[config.mk]
export PLATFORM = asap7
export DESIGN_NAME = demux_chan_sched
export DESIGN_NICKNAME = d
export VERILOG_FILES = /design/src/rtl/demux_pkg.sv /design/src/rtl/demux_rr_pick.sv /design/src/rtl/demux_chan_sched.sv
export SDC_FILE = /design/constraint.sdc
export NUM_CORES = 1
export LEC_CHECK = 0
export ABC_AREA = 1
export BUFFER_PORTS_ARGS = -buffer_cell BUFx4_ASAP7_75t_R
export CAP_MARGIN = 40
export CELL_PAD_IN_SITES_DETAIL_PLACEMENT = 0
export CELL_PAD_IN_SITES_GLOBAL_PLACEMENT = 1
export CORE_MARGIN = 1
export CORE_UTILIZATION = 35
export CORNER = BC
export CTS_CLUSTER_DIAMETER = 50
export CTS_CLUSTER_SIZE = 28
export DETAILED_ROUTE_END_ITERATION = 10
export PLACE_DENSITY = 0.83
export SYNTH_ARGS = -nofsm -noshare
export SYNTH_HDL_FRONTEND = slang
export SYNTH_HIERARCHICAL = 1
export SYNTH_MINIMUM_KEEP_SIZE = 0
export SYNTH_SLANG_ARGS = --single-unit
[constraint.sdc]
# times in ps, capacitances in fF
create_clock -name clk -period 280 [get_ports clk]
set_clock_uncertainty 5 [all_clocks]
set_input_delay 56 -clock clk [delete_from_list [all_inputs] [get_ports clk]]
set_output_delay 56 -clock clk [all_outputs]
set_load 3 [all_outputs]
[src/rtl/demux_pkg.sv]
// Shared definitions for the demux channel scheduler: channel count, select width,
// FSM state encodings and the frame-completion helper.
`default_nettype none

package demux_pkg;

  localparam int NCH   = 4;
  localparam int SEL_W = 2;

  localparam logic [0:0] ST_IDLE = 1'b0;
  localparam logic [0:0] ST_HOLD = 1'b1;

  // True when no channel numbered above sel is enabled, i.e. sel closes the frame.
  function automatic logic none_above(input logic [NCH-1:0] mask,
                                      input logic [SEL_W-1:0] sel);
    logic hit;
    hit = 1'b0;
    for (int i = 0; i < NCH; i++) begin
      if ((i > int'(sel)) && mask[i]) hit = 1'b1;
    end
    return !hit;
  endfunction

endpackage

`default_nettype wire

[src/rtl/demux_rr_pick.sv]
// Round-robin picker: first enabled channel at or after ptr, wrapping past the
// top channel back to channel 0.
`default_nettype none

module demux_rr_pick
  import demux_pkg::*;
(
  input  logic [SEL_W-1:0] ptr,
  input  logic [NCH-1:0]   mask,
  output logic [SEL_W-1:0] sel,
  output logic             any
);

  logic             found;
  logic [SEL_W-1:0] idx;

  always_comb begin
    sel   = '0;
    found = 1'b0;
    idx   = '0;
    any   = |mask;
    for (int k = 0; k < NCH; k++) begin
      idx = ptr + SEL_W'(k);
      if (!found && mask[idx]) begin
        sel   = idx;
        found = 1'b1;
      end
    end
  end

endmodule

`default_nettype wire

[src/rtl/demux_chan_sched.sv]
// Feeds the 1:4 demux: accepts symbols, picks a channel round-robin and holds d/s
// for HOLD_CYC cycles. Per-channel delivery counters built under DEMUX_SCHED_CNT_EN.
`default_nettype none

module demux_chan_sched
  import demux_pkg::*;
#(
  parameter int HOLD_CYC = 2,
  parameter int CNT_W    = 8
)(
  input  logic               clk,
  input  logic               rst,
  input  logic               in_valid,
  input  logic               in_data,
  output logic               in_ready,
  input  logic [NCH-1:0]     chan_mask,
  output logic               d,
  output logic [SEL_W-1:0]   s,
  output logic               strobe,
  output logic               frame_done,
  output logic [NCH*CNT_W-1:0] chan_cnt
);

  localparam int HC_W = (HOLD_CYC > 1) ? $clog2(HOLD_CYC) : 1;
  localparam logic [HC_W-1:0] HC_LOAD = HC_W'(HOLD_CYC - 1);

  logic [0:0]       state_q, state_d;
  logic [SEL_W-1:0] ptr_q, ptr_d;
  logic [HC_W-1:0]  hold_cnt_q, hold_cnt_d;
  logic             d_q, d_d;
  logic [SEL_W-1:0] s_q, s_d;
  logic             strobe_q, strobe_d;
  logic             frame_done_q, frame_done_d;

  logic [SEL_W-1:0] pick_sel;
  logic             pick_any;
  logic             accept;
  logic             hold_done;

  demux_rr_pick u_pick (
    .ptr  (ptr_q),
    .mask (chan_mask),
    .sel  (pick_sel),
    .any  (pick_any)
  );

  assign in_ready  = (state_q == ST_IDLE) && pick_any && !rst;
  assign accept    = in_valid && in_ready;
  assign hold_done = (hold_cnt_q == '0);

  always_ff @(posedge clk) begin
    if (rst) state_q <= ST_IDLE;
    else     state_q <= state_d;
  end

  always_comb begin
    state_d = state_q;
    case (state_q)
      ST_IDLE: if (accept)    state_d = ST_HOLD;
      ST_HOLD: if (hold_done) state_d = ST_IDLE;
      default:                state_d = ST_IDLE;
    endcase
  end

  always_comb begin
    ptr_d        = ptr_q;
    hold_cnt_d   = hold_cnt_q;
    d_d          = d_q;
    s_d          = s_q;
    strobe_d     = 1'b0;
    frame_done_d = 1'b0;
    case (state_q)
      ST_IDLE: begin
        if (accept) begin
          d_d        = in_data;
          s_d        = pick_sel;
          hold_cnt_d = HC_LOAD;
          strobe_d   = 1'b1;
        end else begin
          d_d = 1'b0;
        end
      end
      ST_HOLD: begin
        if (hold_done) begin
          d_d          = 1'b0;
          ptr_d        = s_q + SEL_W'(1);
          frame_done_d = none_above(chan_mask, s_q);
        end else begin
          hold_cnt_d = hold_cnt_q - HC_W'(1);
        end
      end
      default: d_d = 1'b0;
    endcase
  end

  always_ff @(posedge clk) begin
    if (rst) begin
      ptr_q        <= '0;
      hold_cnt_q   <= '0;
      d_q          <= 1'b0;
      s_q          <= '0;
      strobe_q     <= 1'b0;
      frame_done_q <= 1'b0;
    end else begin
      ptr_q        <= ptr_d;
      hold_cnt_q   <= hold_cnt_d;
      d_q          <= d_d;
      s_q          <= s_d;
      strobe_q     <= strobe_d;
      frame_done_q <= frame_done_d;
    end
  end

  assign d          = d_q;
  assign s          = s_q;
  assign strobe     = strobe_q;
  assign frame_done = frame_done_q;

`ifdef DEMUX_SCHED_CNT_EN
  // Saturating counters: a channel pinned for a long run stops at all-ones.
  for (genvar i = 0; i < NCH; i++) begin : g_cnt
    logic [CNT_W-1:0] cnt_q;
    always_ff @(posedge clk) begin
      if (rst) begin
        cnt_q <= '0;
      end else if (accept && (pick_sel == SEL_W'(i)) && (cnt_q != '1)) begin
        cnt_q <= cnt_q + CNT_W'(1);
      end
    end
    assign chan_cnt[i*CNT_W +: CNT_W] = cnt_q;
  end
`else
  assign chan_cnt = '0;
`endif

endmodule

`default_nettype wire

==> results_dict.tcl, run 1 <==
set metrics [dict create \
    routed.top_layer "M5" \
    clock-root-buffer "BUFx2" \
    fmaxAchievable_ghz 4.56 \
    rows 23 \
    relSlewSlack_pct 84.7 \
    ys.flop_type "DFFHQNx1" \
    synth-simple-area-share_pct 30.9 \
    antenna_cells 0 \
    seq_area_um2 2.62 \
    synthCells 139 \
    wl_m4_um 28 \
    cts_hold_buffers 0 \
    fin_tns_setup_ps 0 \
    wire_per_inst_um 1.14 \
    drtIter0Drc 2 \
    n_fill_cell 219 \
    synth-async-reset-ratio_pct 0 \
    cts.sink_count 9 \
    clockBufferDepth 2 \
    synth_most_common_cell "BUFx2" \
    synthesis.area_um2 14.2 \
    synth_warnings 33 \
    start_kind "primary input" \
    synth_xor_area_share_pct 3.49 \
    drive_gt1_share_pct 22.2 \
    vias_per_cell 4.61 \
    fin_crit_sh_pct 78.4 \
    synth_comb_area_leader "simple AND/OR/NAND/NOR gates" \
    synth-compound-area-share_pct 20.0 \
    port_buffers 13 \
    crit_top_cell "BUFx4" \
    drt-total-wl_um 226 \
    grt_pass1_vias 927 \
    clk_latency_ps 28 \
    timing.hold.ws_ps 36.7 \
    critical-path-top-delay-family "buffers and inverters" \
    yosysTopAreaCellShare_pct 18.5 \
    gp_congestion 0.509 \
    status "completed" \
    swShare_pct 42.2 \
    clkPwrFrac_pct 20.2 \
    power_density_nw_per_um2 11100 \
    clkSlewWorstSetupHoldPaths_ps 12 \
    internal_power_mw 0.102 \
    htreeDepth 1 \
    path_buf_inv 3 \
    worst_pin_slew_ps 49.0 \
    core_um2 39.2 \
    rsz0062_at_grt "false" \
    synth.avg_cell_area_um2 0.102 \
    setup_viol 0 \
    multi_input_area_um2 7.73 \
    first_pass_iters 2 \
    total_leakage_power_nw 8.41 \
    crit_slowest_cell "OR4x1" \
    maxCapViolations 0 \
    cp.arrival_ps 159 \
    slew_viol_final 0 \
    switching_power_mw 0.0740 \
    synth_fa_ha_area_share_pct 0 \
    seqPwrFrac_pct 32.4 \
    critPathKind "in2out" \
    grt_pass1_wl_um 373 \
    overflow 0 \
    pwr-share-comb_pct 47.3 \
    final-hold-violation-count 0 \
    synth_largest_area_cell "DFFHQNx1" \
    drcViolationCount 0 \
    syn2layout_area_growth_pct 11.1 \
    slowest_delay_ps 31 \
    synthTopCellsByCount "BUFx2 (32), INVx1 (21), NAND2x1 (16), NOR2x1 (16)" \
    hpwlAfterDp_um 207 \
    grt_max_degree 10 \
    numCtsBuffers 3 \
    cts_resized 0 \
    synth_area_leaders "DFFHQNx1 (18%), BUFx2 (16%), NAND2x1 (9.8%)" \
    wl_m2_um 80 \
    start_util_pct 36.2 \
    required_ps 219 \
    cts_tree "built" \
    ys_ff_latch 9 \
    grt_use_total_pct 4.24 \
    cp-end-kind "primary output" \
    die_h_um 8.37 \
    peakVddDrop_v 0.00236 \
    synth_cell_type_count 25 \
    nets 162 \
    die_x_um 8.37 \
    min_period_ps 220 \
    path_max_fanout 5 \
    cts_setup_buffers 0 \
    dieArea_um2 70.1 \
    final_util_pct 40.2 \
    num_io_pins 46 \
    crit_chain "BUFx4 -> OR4x1 -> INVx1 -> NOR2x2 -> BUFx4" \
    num_vias 918 \
    hp-class "reg2reg" \
    yosysSeqAreaShare_pct 18.5 \
    wl_m3_um 96 \
    ant_nets 0 \
]
==> through the flow <==
| step | cells | setup slack [ps] | area, um2 | total power, mW |
|---|---|---|---|---|
| floorplan | 170 | 83.8 | 15.6 | 0.142 |
| global placement | 195 | 61.7 | 15.5 | 0.141 |
| detailed placement | 195 | 61.1 | 15.5 | 0.141 |
| CTS | 199 | 60.7 | 15.8 | 0.176 |
| global route | 199 | 57.9 | 15.8 | 0.182 |
| finish | 199 | 60.5 | 15.8 | 0.176 |
==> state kept, by name, summed over array words and instances, names as in the netlist <==
signal / count
state_q: 1
strobe: 1
hold_cnt_q: 1
ptr_q: 2
d: 1
s: 2
frame_done: 1
==> area by class of cell <==
cell class | instances | share of cell area [%]
timing repair buffer | 14 | 8.96
inverter | 22 | 6.28
clock buffer | 4 | 1.85
multi-input combinational | 72 | 48.9
tap | 46 | 8.49
sequential | 9 | 16.6
tie | 32 | 8.86
==> path summary, 6_finish.rpt <==
check | start | slack, ps | depth (start not counted) | end
setup / recovery | chan_mask[3] | 60 | 5 | in_ready
setup reg to reg | ptr_q[0] | 70 | 11 | s[1]
hold reg to reg | hold_cnt_q | 37 | 1 | hold_cnt_q
hold / removal | hold_cnt_q | 37 | 1 | hold_cnt_q
==> layout by cell type (no fill, tap or decap), drive strengths merged <==
| master | instances |
|---|---|
| AND2 | 6 |
| AND3 | 1 |
| AO21 | 2 |
| AO31 | 2 |
| AOI21 | 9 |
| BUF | 18 |
| DFFHQN | 9 |
| INV | 22 |
| NAND2 | 18 |
| NAND3 | 1 |
| NOR2 | 17 |
| NOR3 | 1 |
| OA21 | 1 |
| OAI21 | 9 |
| OR4 | 2 |
| TIELO | 32 |
| XNOR2 | 2 |
| XOR2 | 1 |
==> power by group through the flow <==
stage / logic (mW) / clock network (mW) / registers [mW]
floorplan: 0.0836 / 0 / 0.0580
global placement: 0.0826 / 0 / 0.0584
detailed placement: 0.0829 / 0 / 0.0584
CTS: 0.0832 / 0.0363 / 0.0569
global route: 0.0873 / 0.0378 / 0.0571
finish: 0.0831 / 0.0355 / 0.0569
==> worst register-to-register path, stage by stage (launching register included) <==
cell	delay, ps
DFFHQNx1	38
INVx1	27
BUFx3	29
NOR2x1	18
NOR2x1	15
NAND2x1	13
OAI21x1	13
AOI21x1	9
NAND2x1	9
INVx1	8
AO31x2	15
NOR2x1	6
==> logic make-up after synthesis <==
kind of cell | Yosys count
xor+xnor | 3
compound gates | 23
buf+inv | 57
simple gates | 46
other cells | 1
flops | 9
==> per-layer routing <==
layer | vias up | global-route usage (%)
M1 | 385 | -
M2 | 436 | 8.16
M3 | 66 | 7.83
M4 | 31 | 2.36
M5 | 0 | 2.67
M6 | 0 | 0
M7 | - | 0
No activity file was read; power rests on OpenSTA's default activity.
==> inputs of run 2 (changes only) <==
--- a/config.mk
+++ b/config.mk
@@ -5,18 +5,18 @@
 export SDC_FILE = /design/constraint.sdc
 export NUM_CORES = 1
 export LEC_CHECK = 0
-export ABC_AREA = 1
+export ABC_AREA = 0
 export BUFFER_PORTS_ARGS = -buffer_cell BUFx4_ASAP7_75t_R
 export CAP_MARGIN = 40
 export CELL_PAD_IN_SITES_DETAIL_PLACEMENT = 0
 export CELL_PAD_IN_SITES_GLOBAL_PLACEMENT = 1
 export CORE_MARGIN = 1
-export CORE_UTILIZATION = 35
+export CORE_UTILIZATION = 30
 export CORNER = BC
 export CTS_CLUSTER_DIAMETER = 50
 export CTS_CLUSTER_SIZE = 28
 export DETAILED_ROUTE_END_ITERATION = 10
-export PLACE_DENSITY = 0.83
+export PLACE_DENSITY = 0.82
 export SYNTH_ARGS = -nofsm -noshare
 export SYNTH_HDL_FRONTEND = slang
 export SYNTH_HIERARCHICAL = 1
==> constraint.sdc (replaced) <==
# times in ps, capacitances in fF
create_clock -name clk -period 220 [get_ports clk]
set_clock_uncertainty 5 [all_clocks]
set_input_delay 44 -clock clk [delete_from_list [all_inputs] [get_ports clk]]
set_output_delay 44 -clock clk [all_outputs]
set_load 3 [all_outputs]
==> run 2 against run 1 <==
Against the previous run:
- count of clock-buffer cells in the layout unchanged
- non-clock buffer count decreased by 1
- synthesized cell count down 35%
- sequential power increased by 26%
- combinational power is 39% lower
- critical endpoint unchanged
- largest cell class unchanged
- highest routed layer unchanged
==> results_dict.tcl, run 2 <==
set metrics [dict create \
    status "completed" \
    path_max_fanout 6 \
    crit_chain "BUFx4 -> OR4x1 -> AND3x1 -> BUFx4" \
    postPlaceCellArea_um2 10.6 \
    fin_crit_sh_pct 82.0 \
    dieArea_um2 57.9 \
    setup_viol 0 \
    htreeDepth 1 \
    rsz0062_at_grt "false" \
    vias_per_cell 4.28 \
    start_kind "primary input" \
    hold_start "in_data" \
    synth_warnings 33 \
    maxCapViolations 0 \
    num_io_pins 46 \
    critPathLaunch "chan_mask[3]" \
    synth_cell_type_count 22 \
    r2r-end "s[1]" \
    reg2reg_depth 5 \
    timing.hold.ws_ps 30.8 \
    synth_most_common_cell "BUFx2" \
    grt_pass1_wl_um 256 \
    clock-root-buffer "BUFx2" \
    first_pass_iters 3 \
    yosysTopAreaCellShare_pct 27.8 \
    cts_resized 0 \
    crit_top_cell "BUFx4" \
    setup_ws_ps 39.7 \
    synthCells 90 \
    clk_latency_ps 28 \
    slowest_delay_ps 31 \
    syn2layout_area_growth_pct 14.8 \
    finalPower_mw 0.167 \
    final-hold-violation-count 0 \
    synth_largest_area_cell "DFFHQNx1" \
    start_util_pct 31.5 \
    critical-path-top-delay-family "simple AND/OR/NAND/NOR gates" \
    gp_congestion 0.469 \
    fmaxAchievable_ghz 5.55 \
    port_buffers 13 \
    numCtsBuffers 3 \
    nets 112 \
    holdPathStages 2 \
    drcViolationCount 0 \
    fin_area_um2 10.8 \
    r2r_start "ptr_q[1]" \
    required_ps 171 \
    synth_area_leaders "DFFHQNx1 (28%), BUFx2 (25%), AO21x1 (6.5%)" \
    crit_slowest_cell "OR4x1" \
    ys.flop_type "DFFHQNx1" \
    hpwlAfterDp_um 143 \
    hp-class "in2reg" \
    slew_viol_final 0 \
    synthTopCellsByCount "BUFx2 (32), INVx1 (12), DFFHQNx1 (9)" \
    final_cell_mix "TIELOx1 (32), BUFx4 (13), INVx1 (12), DFFHQNx1 (9), AO21x1 (7)" \
    final_util_pct 36.1 \
    reg2reg_setup_slack_ps 76 \
    n_fill_cell 177 \
    ant_nets 0 \
    num_vias 612 \
    grt_pass1_vias 664 \
    core_um2 30.0 \
    min_period_ps 180 \
    die_x_um 7.61 \
    cp.arrival_ps 131 \
    synth.avg_cell_area_um2 0.105 \
    cp-end-kind "primary output" \
    grt_max_degree 9 \
    yosysSeqAreaShare_pct 27.8 \
    final_cells 143 \
    drive_gt1_share_pct 26.2 \
    wire_per_inst_um 1.12 \
    grt_use_total_pct 3.46 \
    critPathKind "in2out" \
    place_ws_ps 40.5 \
    synthesis.area_um2 9.45 \
    rows 20 \
    fin_tns_setup_ps 0 \
    cts_hold_buffers 0 \
    die_h_um 7.61 \
    path_buf_inv 2 \
    cts_tree "built" \
    clkSlewWorstSetupHoldPaths_ps 12 \
    synth-async-reset-ratio_pct 0 \
    layout_commonest_cell "TIELOx1" \
    holdPathEnd "d" \
    overflow 0 \
    antenna_cells 0 \
    relSlewSlack_pct 84.7 \
    ys_ff_latch 9 \
    clockBufferDepth 2 \
    place_inst 139 \
    drt-total-wl_um 160 \
    cts_setup_buffers 0 \
    peakVddDrop_v 0.00439 \
    power_density_nw_per_um2 15400 \
    total_leakage_power_nw 5.14 \
    cts.sink_count 9 \
    worst_pin_slew_ps 48.9 \
    drtIter0Drc 4 \
]
[run 2: layout make-up]
cell class	count	area (um2)	area share [%]
Sequential cell	9	2.62	24.2
Inverter	14	0.642	5.91
Tie cell	32	1.40	12.9
Timing Repair Buffer	13	1.33	12.2
Clock buffer	4	0.292	2.69
Tap cell	40	1.17	10.8
Multi-Input combinational cell	31	3.40	31.3
[run 2: worst max-delay path by stage]
stage,to,slack [ps],cells past startpoint
3_3_place_gp,in_ready,41,4
3_5_place_dp,in_ready,40,4
4_1_cts,in_ready,40,4
5_1_grt,in_ready,36,2
2_1_floorplan,d,64,5
6_report,in_ready,40,4
[run 2: layer usage]
| layer | GRT usage, % | vias to the layer above | wire length (um) |
|---|---|---|---|
| M6 | 0 | 0 | 0 |
| M1 | - | 251 | - |
| M2 | 5.70 | 289 | 47 |
| M7 | 0 | - | 0 |
| M4 | 3.04 | 21 | 28 |
| M3 | 5.97 | 51 | 68 |
| M5 | 2.74 | 0 | 15 |
[run 2: cells by family (layout without fill, tap and decap cells)]
family / after synthesis / after routing / synth area share [%]
other: 1 / 32 / 0.463
AO/OA/AOI/OAI: 21 / 21 / 25.0
flip-flops: 9 / 9 / 27.8
buffers and inverters: 49 / 31 / 35.8
XOR/XNOR: 1 / 1 / 1.70
AND/OR/NAND/NOR: 9 / 9 / 9.26
[run 2: report_power, final]
| part | internal, mW | switching (mW) |
|---|---|---|
| sequential | 0.0673 | 0.00454 |
| combinational | 0.0201 | 0.0307 |
| clock | 0.0240 | 0.0207 |
| total | 0.111 | 0.0559 |
==> inputs of run 3 (changes only) <==
==> constraint.sdc (replaced) <==
# times in ps, capacitances in fF
create_clock -name clk -period 170 [get_ports clk]
set_clock_uncertainty 5 [all_clocks]
set_input_delay 34 -clock clk [delete_from_list [all_inputs] [get_ports clk]]
set_output_delay 34 -clock clk [all_outputs]
set_load 3 [all_outputs]
==> run 3 against run 2 <==
Against the previous run:
- critical path depth down 2
- cell count up 1.4%
- global-route usage up 0.074 points
- die area unchanged
- critical path type is now reg2out
==> results_dict.tcl, run 3 (synthesis gave the netlist of run 2 again) <==
set metrics [dict create \
    num_io_pins 46 \
    fin_crit_sh_pct 96.1 \
    r2r-end "s[1]" \
    layout_commonest_cell "TIELOx1" \
    final_util_pct 37.3 \
    use_m2_pct 5.95 \
    relSlewSlack_pct 87.6 \
    final-hold-violation-count 0 \
    antenna_cells 0 \
    finalPower_mw 0.254 \
    num_vias 619 \
    total_leakage_power_nw 5.52 \
    place_inst 141 \
    min_period_ps 163 \
    overflow 0 \
    final_cells 145 \
    grt_max_degree 9 \
    path_max_fanout 8 \
    required_ps 131 \
    reg2reg_depth 6 \
    clkPwrFrac_pct 36.8 \
    first_pass_iters 2 \
    start_util_pct 31.5 \
    ant_nets 0 \
    cp.arrival_ps 124 \
    holdPathStages 2 \
    clkSlewWorstSetupHoldPaths_ps 13 \
    worst_pin_slew_ps 39.8 \
    cts.sink_count 9 \
    use_m3_pct 5.86 \
    place_ws_ps 5.72 \
    cp-end-kind "primary output" \
    cts_tree "built" \
    status "completed" \
    core_um2 30.0 \
    seqPwrFrac_pct 36.7 \
    dieArea_um2 57.9 \
    hp-class "in2reg" \
    hpwlAfterDp_um 146 \
    internal_power_mw 0.177 \
    cts_setup_buffers 0 \
    slew_viol_final 0 \
    swShare_pct 30.0 \
    drive_gt1_share_pct 28.6 \
    timing.hold.ws_ps 20.4 \
    die_h_um 7.61 \
    gp_congestion 0.474 \
    fin_area_um2 11.2 \
    start_kind "flop" \
    cts_hold_buffers 0 \
    peakVddDrop_v 0.00826 \
    hold_start "in_data" \
    final_cell_mix "TIELOx1 (32), BUFx4 (13), INVx1 (12), DFFHQNx1 (8), AO21x1 (7)" \
    grt_use_total_pct 3.54 \
    postPlaceCellArea_um2 10.7 \
    grt_busiest_layer "M2" \
    wire_per_inst_um 1.11 \
    r2r_start "ptr_q[0]" \
    m4_usage_pct 3.39 \
    grt_pass1_wl_um 263 \
    rsz0062_at_grt "false" \
    die_x_um 7.61 \
    fmaxAchievable_ghz 6.12 \
    rows 20 \
    clockBufferDepth 2 \
    fin_tns_setup_ps 0 \
    syn2layout_area_growth_pct 18.5 \
    cts_resized 0 \
    port_buffers 13 \
    power_density_nw_per_um2 22600 \
    numCtsBuffers 3 \
    grt_pass1_vias 661 \
    maxCapViolations 0 \
    pwr-share-comb_pct 26.5 \
    drt-total-wl_um 161 \
    vias_per_cell 4.27 \
    nets 114 \
    drcViolationCount 0 \
    critPathKind "reg2out" \
    drtIter0Drc 12 \
    reg2reg_setup_slack_ps 25 \
    setup_viol 0 \
    htreeDepth 1 \
    clock-root-buffer "BUFx2" \
    setup_ws_ps 6.65 \
    holdPathEnd "d" \
    clk_latency_ps 29 \
    switching_power_mw 0.0762 \
]
==> run 3: changes by cell type in the layout (fill, tap and decap cells not counted), sizes merged <==
cell  change
BUF       +2
==> run 3: worst max-delay path by stage <==
| stage | to | from |
|---|---|---|
| detailed placement | d | chan_mask[2] |
| global route | in_ready | state_q |
| CTS | in_ready | state_q |
| global placement | d | chan_mask[2] |
| finish | in_ready | state_q |
| floorplan | s[1] | ptr_q[1] |
==> run 3: power by group through the flow <==
stage                     Clock, mW  Combinational (mW)  Sequential [mW]
after floorplan                   0              0.0715           0.0934
final                        0.0932              0.0672           0.0932
after detailed placement          0              0.0668           0.0956
after CTS                    0.0927              0.0669           0.0931
after global routing         0.0956              0.0706           0.0936
after global placement            0              0.0664           0.0955
==> run 3: worst max-delay path, cell delays in order, from the launching register on <==
cell      delay (ps)
DFFHQNx2          53
AND3x1            22
BUFx4             20
==> run 3: routing by layer <==
| metal | part of all wire, % | wire length [um] |
|---|---|---|
| M7 | 0 | 0 |
| M4 | 22 | 35 |
| M5 | 9.3 | 15 |
| M3 | 40 | 65 |
| M2 | 29 | 46 |
| M6 | 0 | 0 |
==> run 3: final cells by class <==
class	instances	area, um2
fill	153	18.8
inverter	14	0.642
multi-input combinational	31	3.40
tap	40	1.17
tie	32	1.40
clock buffer	4	0.452
timing repair buffer	15	1.50
sequential	9	2.64
